===== src/rtl/booth_r4_mul_pipe_pkg.sv =====
// Shared definitions for the radix-4 Booth multiplier: digit/stage counts and
// the digit-select encoding produced by the Booth recoder.
package booth_r4_mul_pipe_pkg;

  typedef enum logic [2:0] {
    BOOTH_ZERO = 3'd0,
    BOOTH_P1   = 3'd1,
    BOOTH_P2   = 3'd2,
    BOOTH_M1   = 3'd3,
    BOOTH_M2   = 3'd4
  } booth_sel_e;

  // One extra digit beyond WIDTH/2 so an unsigned multiplier's top bit is
  // never read as a sign.
  function automatic int booth_ndig(input int width);
    return width / 32'sd2 + 32'sd1;
  endfunction

  function automatic int booth_nstg(input int width, input int dps);
    return (booth_ndig(width) + dps - 32'sd1) / dps;
  endfunction

  function automatic booth_sel_e booth_sel(input logic [2:0] win);
    booth_sel_e sel;
    case (win)
      3'b001, 3'b010: sel = BOOTH_P1;
      3'b011:         sel = BOOTH_P2;
      3'b100:         sel = BOOTH_M2;
      3'b101, 3'b110: sel = BOOTH_M1;
      default:        sel = BOOTH_ZERO;
    endcase
    return sel;
  endfunction

endpackage


===== src/rtl/booth_r4_mul_pipe_if.sv =====
// Operand/product handshake bundle for booth_r4_mul_pipe.
// Tag signals exist only when BOOTH_MUL_TAG_EN is defined.
interface booth_r4_mul_pipe_if #(
  parameter int WIDTH = 16,
  parameter int TAG_W = 8
);
  logic               in_valid;
  logic               in_ready;
  logic               in_signed;
  logic [WIDTH-1:0]   in_a;
  logic [WIDTH-1:0]   in_b;
  logic               out_valid;
  logic               out_ready;
  logic [2*WIDTH-1:0] out_prod;

`ifdef BOOTH_MUL_TAG_EN
  logic [TAG_W-1:0] in_tag;
  logic [TAG_W-1:0] out_tag;

  modport master (
    output in_valid, in_signed, in_a, in_b, in_tag, out_ready,
    input  in_ready, out_valid, out_prod, out_tag
  );
  modport slave (
    input  in_valid, in_signed, in_a, in_b, in_tag, out_ready,
    output in_ready, out_valid, out_prod, out_tag
  );
`else
  logic [TAG_W-1:0] unused_tag;
  assign unused_tag = {TAG_W{1'b0}};

  modport master (
    output in_valid, in_signed, in_a, in_b, out_ready,
    input  in_ready, out_valid, out_prod
  );
  modport slave (
    input  in_valid, in_signed, in_a, in_b, out_ready,
    output in_ready, out_valid, out_prod
  );
`endif
endinterface


===== src/rtl/booth_r4_mul_pipe_digit.sv =====
// One radix-4 Booth digit: recodes a 3-bit multiplier window and adds the
// selected multiple of the (already positioned) multiplicand to the accumulator.
module booth_r4_digit
  import booth_r4_mul_pipe_pkg::*;
#(
  parameter int AW = 34
) (
  input  logic [AW-1:0] i_acc,
  input  logic [AW-1:0] i_a,
  input  logic [2:0]    i_win,
  output logic [AW-1:0] o_acc
);
  booth_sel_e w_sel;

  assign w_sel = booth_sel(i_win);

  // Accumulate d*A for d in {-2,-1,0,+1,+2}
  always_comb begin
    o_acc = i_acc;
    case (w_sel)
      BOOTH_P1: o_acc = i_acc + i_a;
      BOOTH_P2: o_acc = i_acc + (i_a << 1);
      BOOTH_M1: o_acc = i_acc - i_a;
      BOOTH_M2: o_acc = i_acc - (i_a << 1);
      default:  o_acc = i_acc;
    endcase
  end
endmodule


===== src/rtl/booth_r4_mul_pipe.sv =====
// Fully pipelined radix-4 Booth multiplier, one op per cycle, latency NSTG+1.
// Optional per-op tag chain enabled by defining BOOTH_MUL_TAG_EN.
module booth_r4_mul_pipe
  import booth_r4_mul_pipe_pkg::*;
#(
  parameter int WIDTH       = 16,
  parameter int DIG_PER_STG = 1,
  parameter int TAG_W       = 8
) (
  input logic                clk,
  input logic                rst_n,
  booth_r4_mul_pipe_if.slave bus
);
  localparam int NDIG = booth_ndig(WIDTH);
  localparam int NSTG = booth_nstg(WIDTH, DIG_PER_STG);
  localparam int AW   = 2 * WIDTH + 2;
  localparam int BW   = WIDTH + 3;

  logic          w_adv;
  logic          w_sa;
  logic          w_sb;
  logic          w_v   [0:NSTG];
  logic [AW-1:0] w_a   [0:NSTG];
  logic [BW-1:0] w_b   [0:NSTG];
  logic [AW-1:0] w_acc [0:NSTG];

  logic          r_v0;
  logic [AW-1:0] r_a0;
  logic [BW-1:0] r_b0;

  // The whole pipe freezes only while a finished product waits downstream.
  assign w_adv         = !(w_v[NSTG] && !bus.out_ready);
  assign bus.in_ready  = w_adv;
  assign bus.out_valid = w_v[NSTG];
  assign bus.out_prod  = w_acc[NSTG][2*WIDTH-1:0];

  assign w_sa = bus.in_signed & bus.in_a[WIDTH-1];
  assign w_sb = bus.in_signed & bus.in_b[WIDTH-1];

  // Input stage: extend operands by the op's own signedness
  always_ff @(posedge clk or negedge rst_n) begin
    if (!rst_n) begin
      r_v0 <= 1'b0;
      r_a0 <= {AW{1'b0}};
      r_b0 <= {BW{1'b0}};
    end else if (w_adv) begin
      r_v0 <= bus.in_valid;
      if (bus.in_valid) begin
        r_a0 <= {{(AW-WIDTH){w_sa}}, bus.in_a};
        r_b0 <= {{2{w_sb}}, bus.in_b, 1'b0};
      end
    end
  end

  assign w_v[0]   = r_v0;
  assign w_a[0]   = r_a0;
  assign w_b[0]   = r_b0;
  assign w_acc[0] = {AW{1'b0}};

  for (genvar s = 1; s <= NSTG; s++) begin : g_stg
    logic [AW-1:0] w_part [0:DIG_PER_STG];
    logic          r_v;
    logic [AW-1:0] r_a;
    logic [BW-1:0] r_b;
    logic [AW-1:0] r_acc;

    assign w_part[0] = w_acc[s-1];

    for (genvar j = 0; j < DIG_PER_STG; j++) begin : g_dig
      if ((s - 1) * DIG_PER_STG + j < NDIG) begin : g_on
        booth_r4_digit #(.AW(AW)) u_dig (
          .i_acc (w_part[j]),
          .i_a   (w_a[s-1] << (2 * j)),
          .i_win (w_b[s-1][2*j+2:2*j]),
          .o_acc (w_part[j+1])
        );
      end else begin : g_off
        assign w_part[j+1] = w_part[j];
      end
    end

    // Stage register: retire this stage's digits, realign A and B for the next
    always_ff @(posedge clk or negedge rst_n) begin
      if (!rst_n) begin
        r_v   <= 1'b0;
        r_a   <= {AW{1'b0}};
        r_b   <= {BW{1'b0}};
        r_acc <= {AW{1'b0}};
      end else if (w_adv) begin
        r_v   <= w_v[s-1];
        r_a   <= w_a[s-1] << (2 * DIG_PER_STG);
        r_b   <= w_b[s-1] >> (2 * DIG_PER_STG);
        r_acc <= w_part[DIG_PER_STG];
      end
    end

    assign w_v[s]   = r_v;
    assign w_a[s]   = r_a;
    assign w_b[s]   = r_b;
    assign w_acc[s] = r_acc;
  end

`ifdef BOOTH_MUL_TAG_EN
  logic [TAG_W-1:0] w_tag [0:NSTG];
  logic [TAG_W-1:0] r_tag0;

  // Tag capture alongside the operands
  always_ff @(posedge clk or negedge rst_n) begin
    if (!rst_n) begin
      r_tag0 <= {TAG_W{1'b0}};
    end else if (w_adv && bus.in_valid) begin
      r_tag0 <= bus.in_tag;
    end
  end

  assign w_tag[0] = r_tag0;

  for (genvar t = 1; t <= NSTG; t++) begin : g_tag
    logic [TAG_W-1:0] r_tag;

    // Tag follows its op through the same stall/advance as the data
    always_ff @(posedge clk or negedge rst_n) begin
      if (!rst_n) begin
        r_tag <= {TAG_W{1'b0}};
      end else if (w_adv) begin
        r_tag <= w_tag[t-1];
      end
    end

    assign w_tag[t] = r_tag;
  end

  assign bus.out_tag = w_tag[NSTG];
`else
  logic [TAG_W-1:0] w_unused_tag;
  assign w_unused_tag = {TAG_W{1'b0}};
`endif

endmodule


===== src/flat_wrapper.sv =====
// flat-port wrapper written by rule: the top's interface ports become plain ports
module booth_r4_mul_pipe_flat import booth_r4_mul_pipe_pkg::*;
#(
  parameter int WIDTH       = 16,
  parameter int DIG_PER_STG = 1,
  parameter int TAG_W       = 8
)
  (clk, rst_n, bus_in_valid, bus_in_signed, bus_in_a, bus_in_b, bus_out_ready, bus_in_ready, bus_out_valid, bus_out_prod);
  booth_r4_mul_pipe_if #(.WIDTH(WIDTH), .TAG_W(TAG_W)) bus_i ();
  input logic clk;
  input logic rst_n;
  input wire logic [$bits(bus_i.in_valid)-1:0] bus_in_valid;
  input wire logic [$bits(bus_i.in_signed)-1:0] bus_in_signed;
  input wire logic [$bits(bus_i.in_a)-1:0] bus_in_a;
  input wire logic [$bits(bus_i.in_b)-1:0] bus_in_b;
  input wire logic [$bits(bus_i.out_ready)-1:0] bus_out_ready;
  output wire logic [$bits(bus_i.in_ready)-1:0] bus_in_ready;
  output wire logic [$bits(bus_i.out_valid)-1:0] bus_out_valid;
  output wire logic [$bits(bus_i.out_prod)-1:0] bus_out_prod;
  assign bus_i.in_valid = bus_in_valid;
  assign bus_i.in_signed = bus_in_signed;
  assign bus_i.in_a = bus_in_a;
  assign bus_i.in_b = bus_in_b;
  assign bus_i.out_ready = bus_out_ready;
  assign bus_in_ready = bus_i.in_ready;
  assign bus_out_valid = bus_i.out_valid;
  assign bus_out_prod = bus_i.out_prod;
  booth_r4_mul_pipe #(.WIDTH(WIDTH), .DIG_PER_STG(DIG_PER_STG), .TAG_W(TAG_W)) u_core (.clk(clk), .rst_n(rst_n), .bus(bus_i));
endmodule

===== config.mk =====
export PLATFORM = asap7
export DESIGN_NAME = booth_r4_mul_pipe_flat
export DESIGN_NICKNAME = d
export VERILOG_FILES = /design/src/rtl/booth_r4_mul_pipe_pkg.sv /design/src/rtl/booth_r4_mul_pipe_if.sv /design/src/rtl/booth_r4_mul_pipe_digit.sv /design/src/rtl/booth_r4_mul_pipe.sv /design/src/flat_wrapper.sv
export SDC_FILE = /design/constraint.sdc
export NUM_CORES = 2
export LEC_CHECK = 0
export BUFFER_PORTS_ARGS = -buffer_cell BUFx2_ASAP7_75t_R
export CAP_MARGIN = 20
export CORE_UTILIZATION = 50
export CORNER = BC
export DETAILED_ROUTE_END_ITERATION = 8
export HOLD_SLACK_MARGIN = 3.0
export PLACE_DENSITY_LB_ADDON = 0.2
export SKIP_CTS_REPAIR_TIMING = 1
export SYNTH_ARGS = -nofsm -noshare
export SYNTH_HDL_FRONTEND = slang
export SYNTH_SLANG_ARGS = --single-unit

===== constraint.sdc =====
# times in ps, capacitances in fF
create_clock -name clk -period 440 [get_ports clk]
set_input_delay 88 -clock clk [delete_from_list [all_inputs] [get_ports clk]]
set_output_delay 88 -clock clk [all_outputs]
set_load 2 [all_outputs]

==> flow_metrics.env <==
export IMPL_drtAntennaViolNets=0
export IMPL_synth_seq_cells=515
export IMPL_grt_overflow=0
export IMPL_dp_hpwl_um=12320
export IMPL_maxCapViolations=0
export IMPL_core_rowCount=142
export IMPL_grt_pass1_wl_um=25210
export IMPL_worstPathRequired_ps=507
export IMPL_cts_buffers=30
export IMPL_cts_tree="done"
export IMPL_clk_latency_ps=89
export IMPL_drt_m2_wl_um=6292
export IMPL_grt_max_degree=186
export IMPL_dieArea_um2=1645
export IMPL_arrival_ps=501
export IMPL_syn_area_per_cell_um2=0.1332
export IMPL_min_path_type="in -> async"
export IMPL_drtPass1Iterations=4
export IMPL_synthCells=5583
export IMPL_hold_viol=0
export IMPL_vias=52890
export IMPL_worst_slew_pin_slew_ps=307.8
export IMPL_slowest_delay_ps=49
export IMPL_final_util_pct=52.86
export IMPL_yosys_cell_types_count=51
export IMPL_path_max_fanout=3
export IMPL_areaGrowthSynthToFinish_pct=4.958
export IMPL_routed_wl_um=16320
export IMPL_routed_via_density=8.386
export IMPL_rsz0062_at_grt="yes"
export IMPL_num_io_pins=71
export IMPL_worst_hold_slack_ps=7.487
export IMPL_synth_top_cell_by_area="DFFASRHQNx1"
export IMPL_fmax_ghz=2.302
export IMPL_maxSlewHeadroom_pct=3.814
export IMPL_fin_skew_ps=13.18
export IMPL_multi_input_area_um2=501.1
export IMPL_netlist_area_um2=743.4
export IMPL_wl_m3_um=8626
export IMPL_cp_depth=19
export IMPL_seq_area_frac_synth_pct=26.26
export IMPL_crit_type="reg -> reg"
export IMPL_htreeDepth=1
export IMPL_dr_wl_m4_um=1183
export IMPL_yosysTopAreaCellShare_pct=26.26
export IMPL_clkSinkCount=515
export IMPL_cp_num_buf_inv=1
export IMPL_coreArea_um2=1476
export IMPL_clock_path_buffers=3
export IMPL_crit_path_start_kind="register"
export IMPL_grt_use_total_pct=11.47
export IMPL_cp_end_kind="register"
export IMPL_yosys_most_used_dff="DFFASRHQNx1"
export IMPL_min_period_ps=434.4
export IMPL_reg2reg_depth=19
export IMPL_wl_per_cell_um=2.587
export IMPL_grt_pass1_vias=46760
export IMPL_run_status="finished clean"
export IMPL_initial_core_util_pct=50.36
export IMPL_drtIter0Drc=1328
export IMPL_die_x_um=40.56
export IMPL_clock_root_buffer="BUFx8"
export IMPL_finalSetupViolCount=0
export IMPL_clk_pin_slew_ps=14
export IMPL_slew_viol_final=0
export IMPL_ys_warn_count=1
export IMPL_cp_slowest_cell="DFFASRHQNx1"
export IMPL_n_antenna_cell=0
export IMPL_period_share_pct=98.74
export IMPL_ys_top_cells_by_area="DFFASRHQNx1, XNOR2x2, OA21x2"
export IMPL_async_flop_share_pct=100.0
export IMPL_die_y_um=40.56
export IMPL_final_nets=5994
export IMPL_place_gp_congestion=0.5867
export IMPL_fill_cells=7711
export IMPL_crit_family="compound AO/OA/AOI/OAI gates"
export IMPL_drive_gt1_share_pct=42.67
export IMPL_crit_chain="NAND2x2, OR2x2, AND2x2, XNOR2x2, FAx1, INVx1, MAJx2, MAJx2, MAJx2, OA211x2, OA31x2, OA21x2, OR3x1, AO22x2, FAx1, XNOR2x2, XNOR2x2, AO21x1, OA21x2"
export IMPL_port_buffers=70
export IMPL_fin_setup_tns_ps=0
export IMPL_yosysMostFrequentCell="DFFASRHQNx1"
export IMPL_register_area_um2=195.2
export IMPL_drc_errors=0
export IMPL_yosys_top_cells_count="DFFASRHQNx1, XNOR2x2, BUFx2"
[layer usage]
metal / vias to the layer above / part of all wire (%) / global-route usage, %
M5: 0 / 1.3 / 0.9389
M4: 165 / 7.3 / 1.219
M6: 0 / 0 / 0
M7: - / 0 / 0
M3: 2541 / 53 / 25.45
M2: 30500 / 39 / 27.69
M1: 19690 / - / -
[worst paths after layout]
check | endpoint | startpoint | slack [ps]
setup reg to reg | u_core.g_stg[3].r_acc[31] | u_core.g_stg[2].r_b[0] | 6
max in group asynchronous | u_core.r_a0[2] | rst_n | 293
min in group clk | u_core.r_b0[6] | bus_in_b[5] | 9
setup / recovery | u_core.g_stg[3].r_acc[31] | u_core.g_stg[2].r_b[0] | 6
hold reg to reg | u_core.g_stg[7].r_acc[0] | u_core.g_stg[6].r_acc[0] | 33
hold / removal | u_core.g_stg[6].r_acc[27] | rst_n | 7
[per-stage QoR]
stage / std cells / instance area, µm² / setup slack (ps)
after global routing: 6307 / 780.3 / -8.006
after global placement: 6247 / 765.0 / 4.829
after detailed placement: 6248 / 765.2 / 6.163
after floorplan: 6097 / 766.3 / -6.728
after CTS: 6304 / 780.0 / 2.003
final: 6307 / 780.3 / 5.551
[layout make-up]
class | count | share of cell area, %
multi-input cells | 4325 | 64.22
clock inverters | 17 | 0.4840
clock buffers | 39 | 1.415
inverters | 268 | 1.506
well taps | 356 | 1.330
flip-flops and latches | 515 | 25.02
repair buffers | 272 | 3.134
tie cells | 515 | 2.887
[flip-flops by register name, summed over array words and instances (netlist names)]
register and count:
u_core.g_stg.r_acc 264, u_core.g_stg.r_a 135, u_core.g_stg.r_b 72, u_core.r_a0 17, u_core.r_b0 17, u_core.g_stg.r_v 8, u_core.bus.out_valid 1, u_core.r_v0 1
[worst reg2reg max path, stage delays in order (launching register included)]
cell         delay, ps
DFFASRHQNx1         49
NAND2x2             14
OR2x2               17
AND2x2              15
XNOR2x2             26
FAx1                15
INVx1               13
MAJx2               23
MAJx2               22
MAJx2               23
OA211x2             26
OA31x2              20
OA21x2              21
OR3x1               21
AO22x2              21
FAx1                18
XNOR2x2             29
XNOR2x2             20
AO21x1              13
OA21x2              15
[layout by cell type (no fill, tap or decap), types with 70 or more instances in the layout]
master       instances
OR3x1              189
BUFx2               70
OAI21x1            112
XOR2x2             200
OA21x2             408
AND3x1             148
INVx1              267
AOI21x1            308
OA211x2            127
AO21x1             396
XNOR2x2            484
OR2x2              213
MAJx2              153
DFFASRHQNx1        515
NOR2x1             163
NAND2x1            316
TIEHIx1            515
AND2x2             416
AO32x1              76
BUFx3              181
[logic make-up (layout without fill, tap and decap cells)]
group,after synthesis,count (layout),share of synthesized area [%]
compound gates,1775,1775,27.86
simple gates,1672,1672,20.98
buf+inv,742,596,6.346
xor+xnor,695,695,15.02
flops,515,515,26.26
fa+ha+maj,183,183,3.524
other cells,1,515,0.005884
Power is left out: the tool's default activity adds up to more than one toggle a clock period on the data nets, which glitch-free logic cannot reach.
